[src/rtl/rfill_sprite_renderer.sv]
// Right-fill sprite renderer.
// Maps the current pixel onto the 584x167 sprite ROM, waits out the ROM
// latency, and composites the returned color over the background. A small
// press/hold FSM keeps the fill visible for HOLD_FRAMES frames after release.
//
// state     | meaning
// ----------+-----------------------------------------------------------
// ST_IDLE   | sprite disabled, no pixel hits
// ST_SHOW   | button held at the last frame_start, sprite drawn
// ST_HOLD   | button released, sprite drawn while cnt frames remain
module rfill_sprite_renderer #(
  parameter int          SPR_W        = 584,
  parameter int          SPR_H        = 167,
  parameter int          ROM_LAT      = 1,
  parameter logic [11:0] TRANSP_COLOR = 12'h000,
  parameter int          HOLD_FRAMES  = 8
) (
  input  logic        clk,
  input  logic        reset,
  input  logic [9:0]  pix_x,
  input  logic [9:0]  pix_y,
  input  logic        pix_valid,
  input  logic [11:0] bg_rgb,
  input  logic        frame_start,
  input  logic [9:0]  pos_x,
  input  logic [9:0]  pos_y,
  input  logic        btn,
  output logic [7:0]  rom_row,
  output logic [9:0]  rom_col,
  input  logic [11:0] color_data,
  output logic [11:0] rgb_out,
  output logic        rgb_valid,
  output logic        active
);

  localparam int              CNT_W     = (HOLD_FRAMES < 2) ? 1 : $clog2(HOLD_FRAMES + 1);
  localparam logic [CNT_W-1:0] HOLD_LOAD = CNT_W'(HOLD_FRAMES);
  localparam logic [CNT_W-1:0] CNT_ONE   = CNT_W'(1);
  localparam logic [10:0]     W11       = 11'(SPR_W);
  localparam logic [10:0]     H11       = 11'(SPR_H);

  typedef enum logic [1:0] {
    ST_IDLE,
    ST_SHOW,
    ST_HOLD
  } state_t;

  state_t           state, state_n;
  logic [CNT_W-1:0] cnt, cnt_n;
  logic [9:0]       px, py;

  // Frame-rate registers: FSM, hold counter, latched sprite position.
  always_ff @(posedge clk or posedge reset) begin
    if (reset) begin
      state  <= ST_IDLE;
      cnt    <= '0;
      px     <= '0;
      py     <= '0;
      active <= 1'b0;
    end else begin
      state  <= state_n;
      cnt    <= cnt_n;
      active <= (state_n != ST_IDLE);
      if (frame_start) begin
        px <= pos_x;
        py <= pos_y;
      end
    end
  end

  // Next-state logic; the FSM only moves on frame_start.
  always_comb begin
    state_n = state;
    cnt_n   = cnt;
    if (frame_start) begin
      unique case (state)
        ST_IDLE: begin
          if (btn) state_n = ST_SHOW;
        end
        ST_SHOW: begin
          if (!btn) begin
            if (HOLD_FRAMES == 0) begin
              state_n = ST_IDLE;
            end else begin
              state_n = ST_HOLD;
              cnt_n   = HOLD_LOAD;
            end
          end
        end
        ST_HOLD: begin
          if (btn)                 state_n = ST_SHOW;
          else if (cnt <= CNT_ONE) state_n = ST_IDLE;
          else                     cnt_n   = cnt - CNT_ONE;
        end
        default: state_n = ST_IDLE;
      endcase
    end
  end

  // Hit window in 11 bits so a sprite hanging off the screen edge cannot wrap.
  logic [10:0] x11, y11, px11, py11;
  logic        hit;

  assign x11  = {1'b0, pix_x};
  assign y11  = {1'b0, pix_y};
  assign px11 = {1'b0, px};
  assign py11 = {1'b0, py};
  assign hit  = pix_valid & active &
                (x11 >= px11) & (x11 < px11 + W11) &
                (y11 >= py11) & (y11 < py11 + H11);

  // Pixel flags delayed so that entry ROM_LAT lines up with color_data.
  logic        hit_p   [0:ROM_LAT];
  logic        valid_p [0:ROM_LAT];
  logic [11:0] bg_p    [0:ROM_LAT];

  // Stage 1 address generation plus the flag delay line.
  always_ff @(posedge clk or posedge reset) begin
    if (reset) begin
      rom_row <= '0;
      rom_col <= '0;
      for (int i = 0; i <= ROM_LAT; i++) begin
        hit_p[i]   <= 1'b0;
        valid_p[i] <= 1'b0;
        bg_p[i]    <= '0;
      end
    end else begin
      // Offsets are below SPR_H/SPR_W on a hit, so the narrow subtraction is exact.
      rom_row    <= hit ? (pix_y[7:0] - py[7:0]) : 8'd0;
      rom_col    <= hit ? (pix_x - px) : 10'd0;
      hit_p[0]   <= hit;
      valid_p[0] <= pix_valid;
      bg_p[0]    <= bg_rgb;
      for (int i = 1; i <= ROM_LAT; i++) begin
        hit_p[i]   <= hit_p[i-1];
        valid_p[i] <= valid_p[i-1];
        bg_p[i]    <= bg_p[i-1];
      end
    end
  end

  // Stage 3 compositing: transparent ROM texels fall through to the background.
  always_ff @(posedge clk or posedge reset) begin
    if (reset) begin
      rgb_out   <= '0;
      rgb_valid <= 1'b0;
    end else begin
      rgb_valid <= valid_p[ROM_LAT];
      if (!valid_p[ROM_LAT])
        rgb_out <= 12'h000;
      else if (hit_p[ROM_LAT] && (color_data != TRANSP_COLOR))
        rgb_out <= color_data;
      else
        rgb_out <= bg_p[ROM_LAT];
    end
  end

endmodule

[config.mk]
export PLATFORM = ihp-sg13g2
export DESIGN_NAME = rfill_sprite_renderer
export DESIGN_NICKNAME = d
export VERILOG_FILES = /design/src/rtl/rfill_sprite_renderer.sv
export SDC_FILE = /design/constraint.sdc
export NUM_CORES = 1
export LEC_CHECK = 0
export ABC_CLOCK_PERIOD_IN_PS = 2450
export BUFFER_PORTS_ARGS = -buffer_cell sg13g2_buf_1
export CAP_MARGIN = 20
export CORE_ASPECT_RATIO = 0.5
export CORE_MARGIN = 25
export CORE_UTILIZATION = 45
export CTS_CLUSTER_SIZE = 4
export DETAILED_ROUTE_END_ITERATION = 10
export PLACE_DENSITY = 0.69
export SETUP_SLACK_MARGIN = 0.3
export SLEW_MARGIN = 30
export SYNTH_ARGS = -nofsm -noshare
export SYNTH_HDL_FRONTEND = slang
export SYNTH_SLANG_ARGS = --single-unit
[constraint.sdc]
create_clock -name clk -period 2.45 [get_ports clk]
set_input_delay 0.49 -clock clk [delete_from_list [all_inputs] [get_ports clk]]
set_output_delay 0.49 -clock clk [all_outputs]
set_load 0.01 [all_outputs]
==> results.sh, run 1 <==
export IMPL_outcome="finished with violations"
export IMPL_violations="max-fanout violations"
export IMPL_pwr_share_comb_pct=9.9
export IMPL_power_leakage_nw=534
export IMPL_overflow=0
export IMPL_boundaryPins=101
export IMPL_dr_total_vias=3291
export IMPL_p_sw_uw=699
export IMPL_slew_headroom_pct=86.7
export IMPL_nNetsFinal=631
export IMPL_grt_max_degree=17
export IMPL_pwr_share_clk_pct=37.0
export IMPL_layout_drive_gt1_share_pct=6.49
export IMPL_fill_cells=929
export IMPL_drv_fanout=1
export IMPL_synth_seq_area_share_pct=53.2
export IMPL_min_period_over_period_pct=81.3
export IMPL_criticalPathCategory="in2reg"
export IMPL_drc=0
export IMPL_synth_area_mm2=0.00792
export IMPL_port_buffers=100
export IMPL_max_freq_ghz=0.502
export IMPL_yosysTopAreaCell="dfrbpq_1"
export IMPL_switching_share_pct=18.1
export IMPL_cts_setup_buffers=0
export IMPL_finalSetupViolations=0
export IMPL_rr_worst_depth=11
export IMPL_final_setup_tns_ns=0
export IMPL_cpMaxStageDelayCell="a221oi_1"
export IMPL_routabilityCongestion=0.501
export IMPL_powerDensity_mw_per_mm2=414
export IMPL_cts_sinks=86
export IMPL_worstSetupEndpointType="flop"
export IMPL_synth_top_area_share_pct=53.2
export IMPL_path_cells="buf_1, nand2b_2, nand2_2, a221oi_1, nor4_1, nor4_2, a21oi_1, nor4_1, nand3_1, buf_1, nor2_2"
export IMPL_area_delta_synth_final_pct=18.0
export IMPL_crit_path_start_kind="input pin"
export IMPL_slew_viol_final=0
export IMPL_yosysWarnings=1
export IMPL_hp_class="reg2reg"
export IMPL_clk_pin_slew_ns=0.03
export IMPL_firstDrtPassIters=4
export IMPL_ys_flop_type="dfrbpq_1"
export IMPL_period_needed_ns=1.99
export IMPL_fp_coreArea_mm2=0.0169
export IMPL_htree_num_levels=4
export IMPL_crit_fanout=8
export IMPL_start_util_pct=46.7
export IMPL_clock_latency_ns=0.29
export IMPL_synth_area_per_cell_um2=17.8
export IMPL_drtIter0Drc=157
export IMPL_rsz0062_at_grt="no"
export IMPL_clockBufferDepth=2
export IMPL_critical_path_max_stage_delay_ns=0.24
export IMPL_whs_path_depth=0
export IMPL_avgRoutedWirePerCell_um=25.2
export IMPL_die_w_um=238
export IMPL_syn_inst=445
export IMPL_skew_ns=0.00936
export IMPL_cts_root_buf="buf_8"
export IMPL_synth_seq_cells=86
export IMPL_cts_resized=0
export IMPL_grt_pass1_vias=3382
export IMPL_worstMarginPinSlew_ns=0.333
export IMPL_cts_tree="built"
export IMPL_seqPwrFrac_pct=53.0
export IMPL_ctsHoldBuffers=0
export IMPL_diodes=0
export IMPL_yosysMostFrequentCell="dfrbpq_1"
export IMPL_hold_slack_ns=0.184
export IMPL_die_area_mm2=0.0342
export IMPL_antenna_found_initial=0
export IMPL_rrSetupSlack_ns=0.50
export IMPL_grtUsageTotal_pct=5.73
export IMPL_cp_required_ns=2.62
export IMPL_ant_nets=0
export IMPL_synth_cell_types=34
export IMPL_hold_viol=0
export IMPL_syn_num_nets=514
export IMPL_place_hpwl_um=11600
export IMPL_fp_dieH_um=144
export IMPL_ir_drop_mv=4.92
export IMPL_dp_cells=543
export IMPL_p_total_mw=3.87
export IMPL_netlist_top_cells_area="dfrbpq_1 53%, mux2_1 6.0%, o21ai_1 4.4%"
export IMPL_via_per_inst=5.77
export IMPL_p_int_mw=3.17
export IMPL_routed_wl_um=14400
export IMPL_cts_buffers=17
export IMPL_maxCapViolations=0
export IMPL_fin_cells=570
export IMPL_ys_top_cells_by_count="86 x dfrbpq_1, 38 x o21ai_1, 33 x nand2_1, 30 x nor2_1, 26 x mux2_1"
export IMPL_rows=24
export IMPL_nWellTaps=0
export IMPL_cp_arrival_ns=2.16
export IMPL_grt_pass1_wl_um=22100
-- flip-flops by register name (all words and copies together), names as in the netlist --
name,cells
active,1
rgb_valid,1
bg_p,24
rom_row,8
rgb_out,12
px,10
state,2
valid_p,2
rom_col,10
cnt,4
py,10
hit_p,2
-- placed cells by master, fill, tap and decap left out, drive strengths merged, types with 11 or more instances in the layout --
cell | netlist | routed
a21oi | 26 | 26
and2 | 14 | 14
buf | 27 | 142
dfrbpq | 86 | 86
inv | 21 | 31
mux2 | 26 | 26
nand2 | 34 | 34
nand2b | 26 | 26
nor2 | 39 | 39
nor2b | 21 | 21
nor4 | 11 | 11
o21ai | 38 | 38
xnor2 | 22 | 22
-- power groups by stage --
stage                     combinational (mW)  clock, mW  sequential, mW
after floorplan                        0.310          0            2.04
after global placement                 0.375          0            2.06
after detailed placement               0.383          0            2.07
after CTS                              0.386       1.45            2.05
after global routing                   0.432       1.52            2.06
final                                  0.384       1.43            2.05
-- layer usage --
metal,wire (um),GRT usage [%],vias to the layer above
Metal5,0,0,-
Metal1,-,-,1813
Metal3,5860,8.50,57
Metal4,262,0,0
Metal2,8240,15.3,1421
-- worst paths after layout --
kind,from,end
worst min-delay path,valid_p[1],valid_p[0]
min in group asynchronous,reset,valid_p[1]
worst min register to register,valid_p[1],valid_p[0]
worst max-delay path,pix_y[0],rom_col[7]
max in group asynchronous,reset,rgb_out[4]
worst max register to register,py[3],rom_col[7]
-- metrics by stage --
step | util (%) | cell area [um^2] | setup slack (ns)
floorplan | - | 7920 | 0.641
CTS | 55.1 | 9340 | 0.459
finish | 55.1 | 9340 | 0.459
global placement | 50.4 | 8540 | 0.245
detailed placement | 50.4 | 8540 | 0.159
global route | 55.1 | 9340 | 0.310
-- worst max-delay path, delay by kind of cell --
kind,cells,cell delay [ns]
simple gates,7,1.02
buf+inv,2,0.33
compound gates,2,0.32
-- logic make-up after synthesis --
logic type                after synthesis  share of synthesized area, %
and+or+nand+nor                       178                          20.7
buffers and inverters                  48                          5.11
DFF                                    86                          53.2
muxes                                  26                          5.96
AOI/OAI and AO/OA                      80                          10.1
xor gates and xnor gates               27                          4.95
-- final cells by class --
class	instances	area, um^2	area share, %
Clock inverter	10	54.4	0.583
Sequential cell	86	4210	45.1
Clock buffer	17	749	8.02
Multi-Input combinational cell	311	3300	35.3
Timing Repair Buffer	125	909	9.73
Inverter	21	116	1.24
No activity file was read; power rests on OpenSTA's default activity.
==> run 2, diff against run 1 <==
--- a/config.mk
+++ b/config.mk
@@ -5,7 +5,8 @@
 export SDC_FILE = /design/constraint.sdc
 export NUM_CORES = 1
 export LEC_CHECK = 0
-export ABC_CLOCK_PERIOD_IN_PS = 2450
+export ABC_AREA = 1
+export ABC_CLOCK_PERIOD_IN_PS = 1700
 export BUFFER_PORTS_ARGS = -buffer_cell sg13g2_buf_1
 export CAP_MARGIN = 20
 export CORE_ASPECT_RATIO = 0.5
@@ -13,7 +14,7 @@
 export CORE_UTILIZATION = 45
 export CTS_CLUSTER_SIZE = 4
 export DETAILED_ROUTE_END_ITERATION = 10
-export PLACE_DENSITY = 0.69
+export PLACE_DENSITY = 0.72
 export SETUP_SLACK_MARGIN = 0.3
 export SLEW_MARGIN = 30
 export SYNTH_ARGS = -nofsm -noshare
==> constraint.sdc (replaced) <==
create_clock -name clk -period 1.7 [get_ports clk]
set_input_delay 0.34 -clock clk [delete_from_list [all_inputs] [get_ports clk]]
set_output_delay 0.34 -clock clk [all_outputs]
set_load 0.01 [all_outputs]
==> results.sh, run 2 <==
export IMPL_worstMarginPinSlew_ns=0.258
export IMPL_stdcell_area_mm2=0.00920
export IMPL_htree_num_levels=4
export IMPL_hold_slack_ns=0.127
export IMPL_metal2_length_um=7730
export IMPL_hp_class="in2reg"
export IMPL_metal4_usage_pct=0
export IMPL_cp_arrival_ns=1.69
export IMPL_syn_num_nets=526
export IMPL_outcome="finished with violations"
export IMPL_place_area_mm2=0.00824
export IMPL_start_util_pct=46.9
export IMPL_postLayoutCoreUtil_pct=58.8
export IMPL_ant_nets=0
export IMPL_critical_path_max_stage_delay_ns=0.20
export IMPL_violations="max-fanout violations"
export IMPL_fill_cells=844
export IMPL_fp_dieH_um=140
export IMPL_period_needed_ns=1.52
export IMPL_layout_drive_gt1_share_pct=9.37
export IMPL_rows=23
export IMPL_firstDrtPassIters=4
export IMPL_syn_inst=457
export IMPL_slew_viol_final=0
export IMPL_wl_metal3_um=5480
export IMPL_ys_top_cells_by_count="86 x dfrbpq_1, 77 x nand2_1, 69 x inv_1, 49 x nor2_1, 40 x o21ai_1"
export IMPL_fp_coreArea_mm2=0.0156
export IMPL_synth_top_area_share_pct=57.4
export IMPL_use_metal3_pct=8.67
export IMPL_ir_drop_mv=8.34
export IMPL_port_buffers=100
export IMPL_ctsHoldBuffers=0
export IMPL_crit_fanout=7
export IMPL_synth_seq_cells=86
export IMPL_clk_pin_slew_ns=0.03
export IMPL_top_register="bg_p"
export IMPL_skew_ns=0.00595
export IMPL_boundaryPins=101
export IMPL_drv_fanout=1
export IMPL_top_regs="bg_p x24, rgb_out x12"
export IMPL_avgRoutedWirePerCell_um=21.9
export IMPL_maxCapViolations=0
export IMPL_path_cells="nor2_2, nand2_2, nand3_1, nand2_2, nand2_2, xnor2_1, nor2_1, a21oi_1, nand2_1, nand2_1, nand2_1, nor2_1, nand3_1, buf_4, buf_1, nor2_2"
export IMPL_routabilityCongestion=0.526
export IMPL_crit_family="simple AND/OR/NAND/NOR gates"
export IMPL_dr_total_vias=3250
export IMPL_final_common_cell="buf_1"
export IMPL_area_delta_synth_final_pct=25.4
export IMPL_wl_metal4_um=352
export IMPL_clockBufferDepth=2
export IMPL_synth_area_mm2=0.00734
export IMPL_yosysWarnings=1
export IMPL_yosysTopAreaCell="dfrbpq_1"
export IMPL_rsz0062_at_grt="yes"
export IMPL_cts_buffers=17
export IMPL_grt_max_degree=17
export IMPL_grtUsageTotal_pct=5.77
export IMPL_nWellTaps=0
export IMPL_yosysMostFrequentCell="dfrbpq_1"
export IMPL_nNetsFinal=680
export IMPL_post_place_ws_ns=-0.0124
export IMPL_final_cell_mix="137 x buf_1, 83 x dfrbpq_1, 75 x inv_1, 74 x nand2_1, 46 x nor2_1"
export IMPL_ys_flop_type="dfrbpq_1"
export IMPL_crit_path_start_kind="flop"
export IMPL_grt_use_metal2_pct=15.2
export IMPL_min_period_over_period_pct=89.5
export IMPL_synth_seq_area_share_pct=57.4
export IMPL_p_total_mw=5.54
export IMPL_via_per_inst=5.25
export IMPL_cp_required_ns=1.87
export IMPL_largest_reg_flops=24
export IMPL_drc=0
export IMPL_drtIter0Drc=264
export IMPL_synth_cell_types=24
export IMPL_diodes=0
export IMPL_overflow=0
export IMPL_criticalPathCategory="reg2reg"
export IMPL_synth_area_per_cell_um2=16.1
export IMPL_cts_root_buf="buf_8"
export IMPL_cts_tree="built"
export IMPL_grt_pass1_vias=3372
export IMPL_power_leakage_nw=459
export IMPL_clock_latency_ns=0.29
export IMPL_antenna_found_initial=0
export IMPL_layout_setup_ws_ns=0.178
export IMPL_slew_headroom_pct=89.7
export IMPL_die_w_um=231
export IMPL_timing_critical_path_buf_inv=2
export IMPL_die_area_mm2=0.0323
export IMPL_finalSetupViolations=0
export IMPL_max_freq_ghz=0.657
export IMPL_powerDensity_mw_per_mm2=602
export IMPL_worstSetupEndpointType="flop"
export IMPL_routed_wl_um=13600
export IMPL_cts_sinks=86
export IMPL_gr_max_usage_layer="Metal2"
export IMPL_place_hpwl_um=11000
export IMPL_netlist_top_cells_area="dfrbpq_1 57%, nand2_1 7.6%, inv_1 5.1%"
export IMPL_hold_viol=0
export IMPL_cpMaxStageDelayCell="dfrbpq_2"
export IMPL_grt_pass1_wl_um=21500
run 2: changes by cell type in the layout (fill, tap and decap cells not counted), sizes merged, moves of 19 or more:
cell / change
nand2: +50
nand2b: -19
nor2: +20
inv: +48
buf: +21
mux2: -25
run 2: where the power goes:
group | switching (mW) | internal [mW] | total, mW
Combinational | 0.308 | 0.231 | 0.539
Clock | 0.641 | 1.42 | 2.06
Sequential | 0.0498 | 2.89 | 2.94
run 2: worst paths after layout:
| kind | startpoint | end | slack (ns) | cells after the start |
|---|---|---|---|---|
| max in group asynchronous | reset | rgb_out[9] | 0.92 | 4 |
| min in group asynchronous | reset | bg_p[23] | 0.28 | 2 |
| hold reg to reg | bg_p[19] | bg_p[7] | 0.19 | 0 |
| hold / removal | bg_rgb[6] | bg_p[18] | 0.13 | 1 |
| setup / recovery | py[1] | rom_row[5] | 0.18 | 16 |
| setup reg to reg | py[1] | rom_row[5] | 0.18 | 16 |
run 2: cells by family after synthesis:
logic type | share of synthesized area [%]
XOR/XNOR | 5.93
AO/OA/AOI/OAI | 9.69
flip-flops | 57.4
AND/OR/NAND/NOR | 20.2
buffers and inverters | 6.53
multiplexers | 0.247
run 2: repair_timing:
| action | 4_1_cts | 5_1_grt |
|---|---|---|
| resized for setup | 13 | 6 |
| setup buffers | 6 | 5 |
| hold endpoints to repair | 0 | 0 |
| endpoints found under the setup margin | 19 | 20 |
| pin swaps | 11 | 3 |
run 2: layout make-up:
class / count / area, um^2 / area share, %
Timing Repair Buffer: 146 / 1120 / 12.2
Inverter: 69 / 383 / 4.16
Clock inverter: 10 / 54.4 / 0.591
Sequential cell: 86 / 4220 / 45.8
Multi-Input combinational cell: 291 / 2670 / 29.0
Clock buffer: 17 / 749 / 8.14
run 2: metrics by stage:
| stage | cells | TNS, ns |
|---|---|---|
| finish | 619 | 0 |
| global route | 619 | 0 |
| CTS | 614 | 0 |
| detailed placement | 581 | -0.0568 |
| global placement | 581 | 0 |
| floorplan | 457 | 0 |
run 2: layer usage:
layer	part of all wire, %	up-vias
Metal5	0	-
Metal4	2.6	0
Metal3	40	58
Metal2	57	1374
Metal1	-	1818
==> run 3, diff against run 2 <==
--- a/config.mk
+++ b/config.mk
@@ -9,14 +9,12 @@
 export ABC_CLOCK_PERIOD_IN_PS = 1700
 export BUFFER_PORTS_ARGS = -buffer_cell sg13g2_buf_1
 export CAP_MARGIN = 20
-export CORE_ASPECT_RATIO = 0.5
 export CORE_MARGIN = 25
 export CORE_UTILIZATION = 45
 export CTS_CLUSTER_SIZE = 4
 export DETAILED_ROUTE_END_ITERATION = 10
 export PLACE_DENSITY = 0.72
 export SETUP_SLACK_MARGIN = 0.3
-export SLEW_MARGIN = 30
 export SYNTH_ARGS = -nofsm -noshare
 export SYNTH_HDL_FRONTEND = slang
 export SYNTH_SLANG_ARGS = --single-unit
==> results.sh, run 3 (synthesis gave the netlist of run 2 again) <==
export IMPL_outcome="finished with violations"
export IMPL_violations="max-fanout violations, negative setup slack"
export IMPL_wl_metal3_um=6220
export IMPL_place_hpwl_um=11300
export IMPL_drv_fanout=1
export IMPL_slew_viol_final=0
export IMPL_rr_worst_depth=19
export IMPL_rows=33
export IMPL_nWellTaps=0
export IMPL_overflow=0
export IMPL_min_period_over_period_pct=100
export IMPL_grt_pass1_vias=3465
export IMPL_stdcell_area_mm2=0.00909
export IMPL_die_area_mm2=0.0316
export IMPL_cts_buffers=17
export IMPL_diodes=0
export IMPL_avgRoutedWirePerCell_um=22.4
export IMPL_hp_class="in2reg"
export IMPL_rrSetupSlack_ns=-0.003
export IMPL_max_freq_ghz=0.587
export IMPL_htree_num_levels=4
export IMPL_drc=0
export IMPL_cp_arrival_ns=1.92
export IMPL_ctsHoldBuffers=0
export IMPL_fp_dieH_um=178
export IMPL_period_needed_ns=1.70
export IMPL_finalSetupViolations=1
export IMPL_rsz0062_at_grt="yes"
export IMPL_die_w_um=178
export IMPL_via_per_inst=5.35
export IMPL_hold_end="bg_p[17]"
export IMPL_drtIter0Drc=145
export IMPL_start_util_pct=46.2
export IMPL_fin_cells=649
export IMPL_antenna_found_initial=0
export IMPL_firstDrtPassIters=4
export IMPL_layout_drive_gt1_share_pct=10.2
export IMPL_skew_ns=0.00277
export IMPL_hold_viol=0
export IMPL_cp_required_ns=1.92
export IMPL_clk_pin_slew_ns=0.04
export IMPL_slew_headroom_pct=90.5
export IMPL_grt_pass1_wl_um=22300
export IMPL_wl_metal4_um=342
export IMPL_area_delta_synth_final_pct=23.9
export IMPL_r2r_start="py[1]"
export IMPL_cts_sinks=86
export IMPL_criticalPathCategory="reg2reg"
export IMPL_metal2_length_um=7970
export IMPL_hold_start="bg_rgb[5]"
export IMPL_layout_setup_ws_ns=-0.00256
export IMPL_fp_coreArea_mm2=0.0159
export IMPL_routed_wl_um=14500
export IMPL_dr_total_vias=3473
export IMPL_place_area_mm2=0.00824
export IMPL_top_register="bg_p"
export IMPL_worstSetupEndpointType="flop"
export IMPL_clockBufferDepth=2
export IMPL_final_cell_mix="161 x buf_1, 83 x dfrbpq_1, 76 x inv_1, 74 x nand2_1, 43 x nor2_1"
export IMPL_nNetsFinal=710
export IMPL_power_leakage_nw=469
export IMPL_crit_path_start_kind="flop"
export IMPL_whs_path_depth=1
export IMPL_clock_latency_ns=0.33
export IMPL_worstMarginPinSlew_ns=0.237
export IMPL_top_regs="bg_p x24, rgb_out x12"
export IMPL_routabilityCongestion=0.563
export IMPL_boundaryPins=101
export IMPL_ant_nets=0
export IMPL_largest_reg_flops=24
export IMPL_dp_cells=580
export IMPL_cts_tree="built"
export IMPL_cts_root_buf="buf_4"
export IMPL_grtUsageTotal_pct=6.34
export IMPL_port_buffers=100
export IMPL_p_total_mw=4.77
export IMPL_powerDensity_mw_per_mm2=525
export IMPL_ir_drop_mv=9.60
export IMPL_grt_max_degree=17
export IMPL_final_common_cell="buf_1"
export IMPL_timing_rr_end="rom_row[2]"
export IMPL_crit_fanout=4
export IMPL_maxCapViolations=0
run 3: cell types whose count changed in the layout (fill, tap and decap cells not counted), sizes merged:
cell,before,now
buf,163,193
run 3: area by class of cell:
cell class	count	area, um^2
fill	888	6780
sequential	86	4220
multi-input combinational	291	2690
timing repair buffer	176	1350
clock buffer	17	392
inverter	69	385
clock inverter	10	54.4
run 3: through the flow:
stage | hold WS (ns) | TNS [ns] | util, % | setup slack [ns]
2_1_floorplan | 0.184 | 0 | - | 0.221
3_3_place_gp | 0.184 | 0 | 51.9 | 0.0144
3_5_place_dp | 0.184 | -0.211 | 51.9 | -0.0298
4_1_cts | 0.0654 | 0 | 56.6 | 0.146
5_1_grt | 0.0488 | -0.719 | 57.3 | -0.112
6_report | 0.0860 | -0.00256 | 57.3 | -0.00256
run 3: worst max-delay path, stage by stage, from the launching register on:
cell	delay, ns
dfrbpq_2	0.21
buf_8	0.08
xnor2_1	0.13
nand2_2	0.08
buf_1	0.08
buf_1	0.06
buf_1	0.06
buf_1	0.06
buf_1	0.06
buf_2	0.07
buf_2	0.07
buf_2	0.07
buf_2	0.07
buf_2	0.07
buf_1	0.07
buf_1	0.07
buf_1	0.07
nand2_2	0.03
xor2_1	0.11
nor2_1	0.06
run 3: routing by layer:
layer   track usage (%)  share of wire (%)  vias up
Metal5                0                  0        -
Metal4                0                2.4        0
Metal3             9.53                 43       55
Metal2             16.6                 55     1532
Metal1                -                  -     1886
run 3: report_power, final:
part           total (mW)  switching (mW)  internal (mW)
registers            2.93          0.0510           2.88
clock network        1.24           0.514          0.727
logic               0.597           0.337          0.260
run 3: worst max-delay path by stage:
| stage | start | end |
|---|---|---|
| 2_1_floorplan | pix_y[1] | rom_col[1] |
| 3_3_place_gp | pix_x[0] | rom_col[2] |
| 3_5_place_dp | pix_x[0] | rom_col[2] |
| 4_1_cts | py[1] | rom_col[5] |
| 5_1_grt | py[1] | rom_row[2] |
| 6_report | py[1] | rom_row[2] |
run 3: timing repair:
item                                    4_1_cts  5_1_grt
gates resized for setup                      16       11
endpoints found under the setup margin       19       20
pin swaps                                    14        8
setup buffers                                32       10
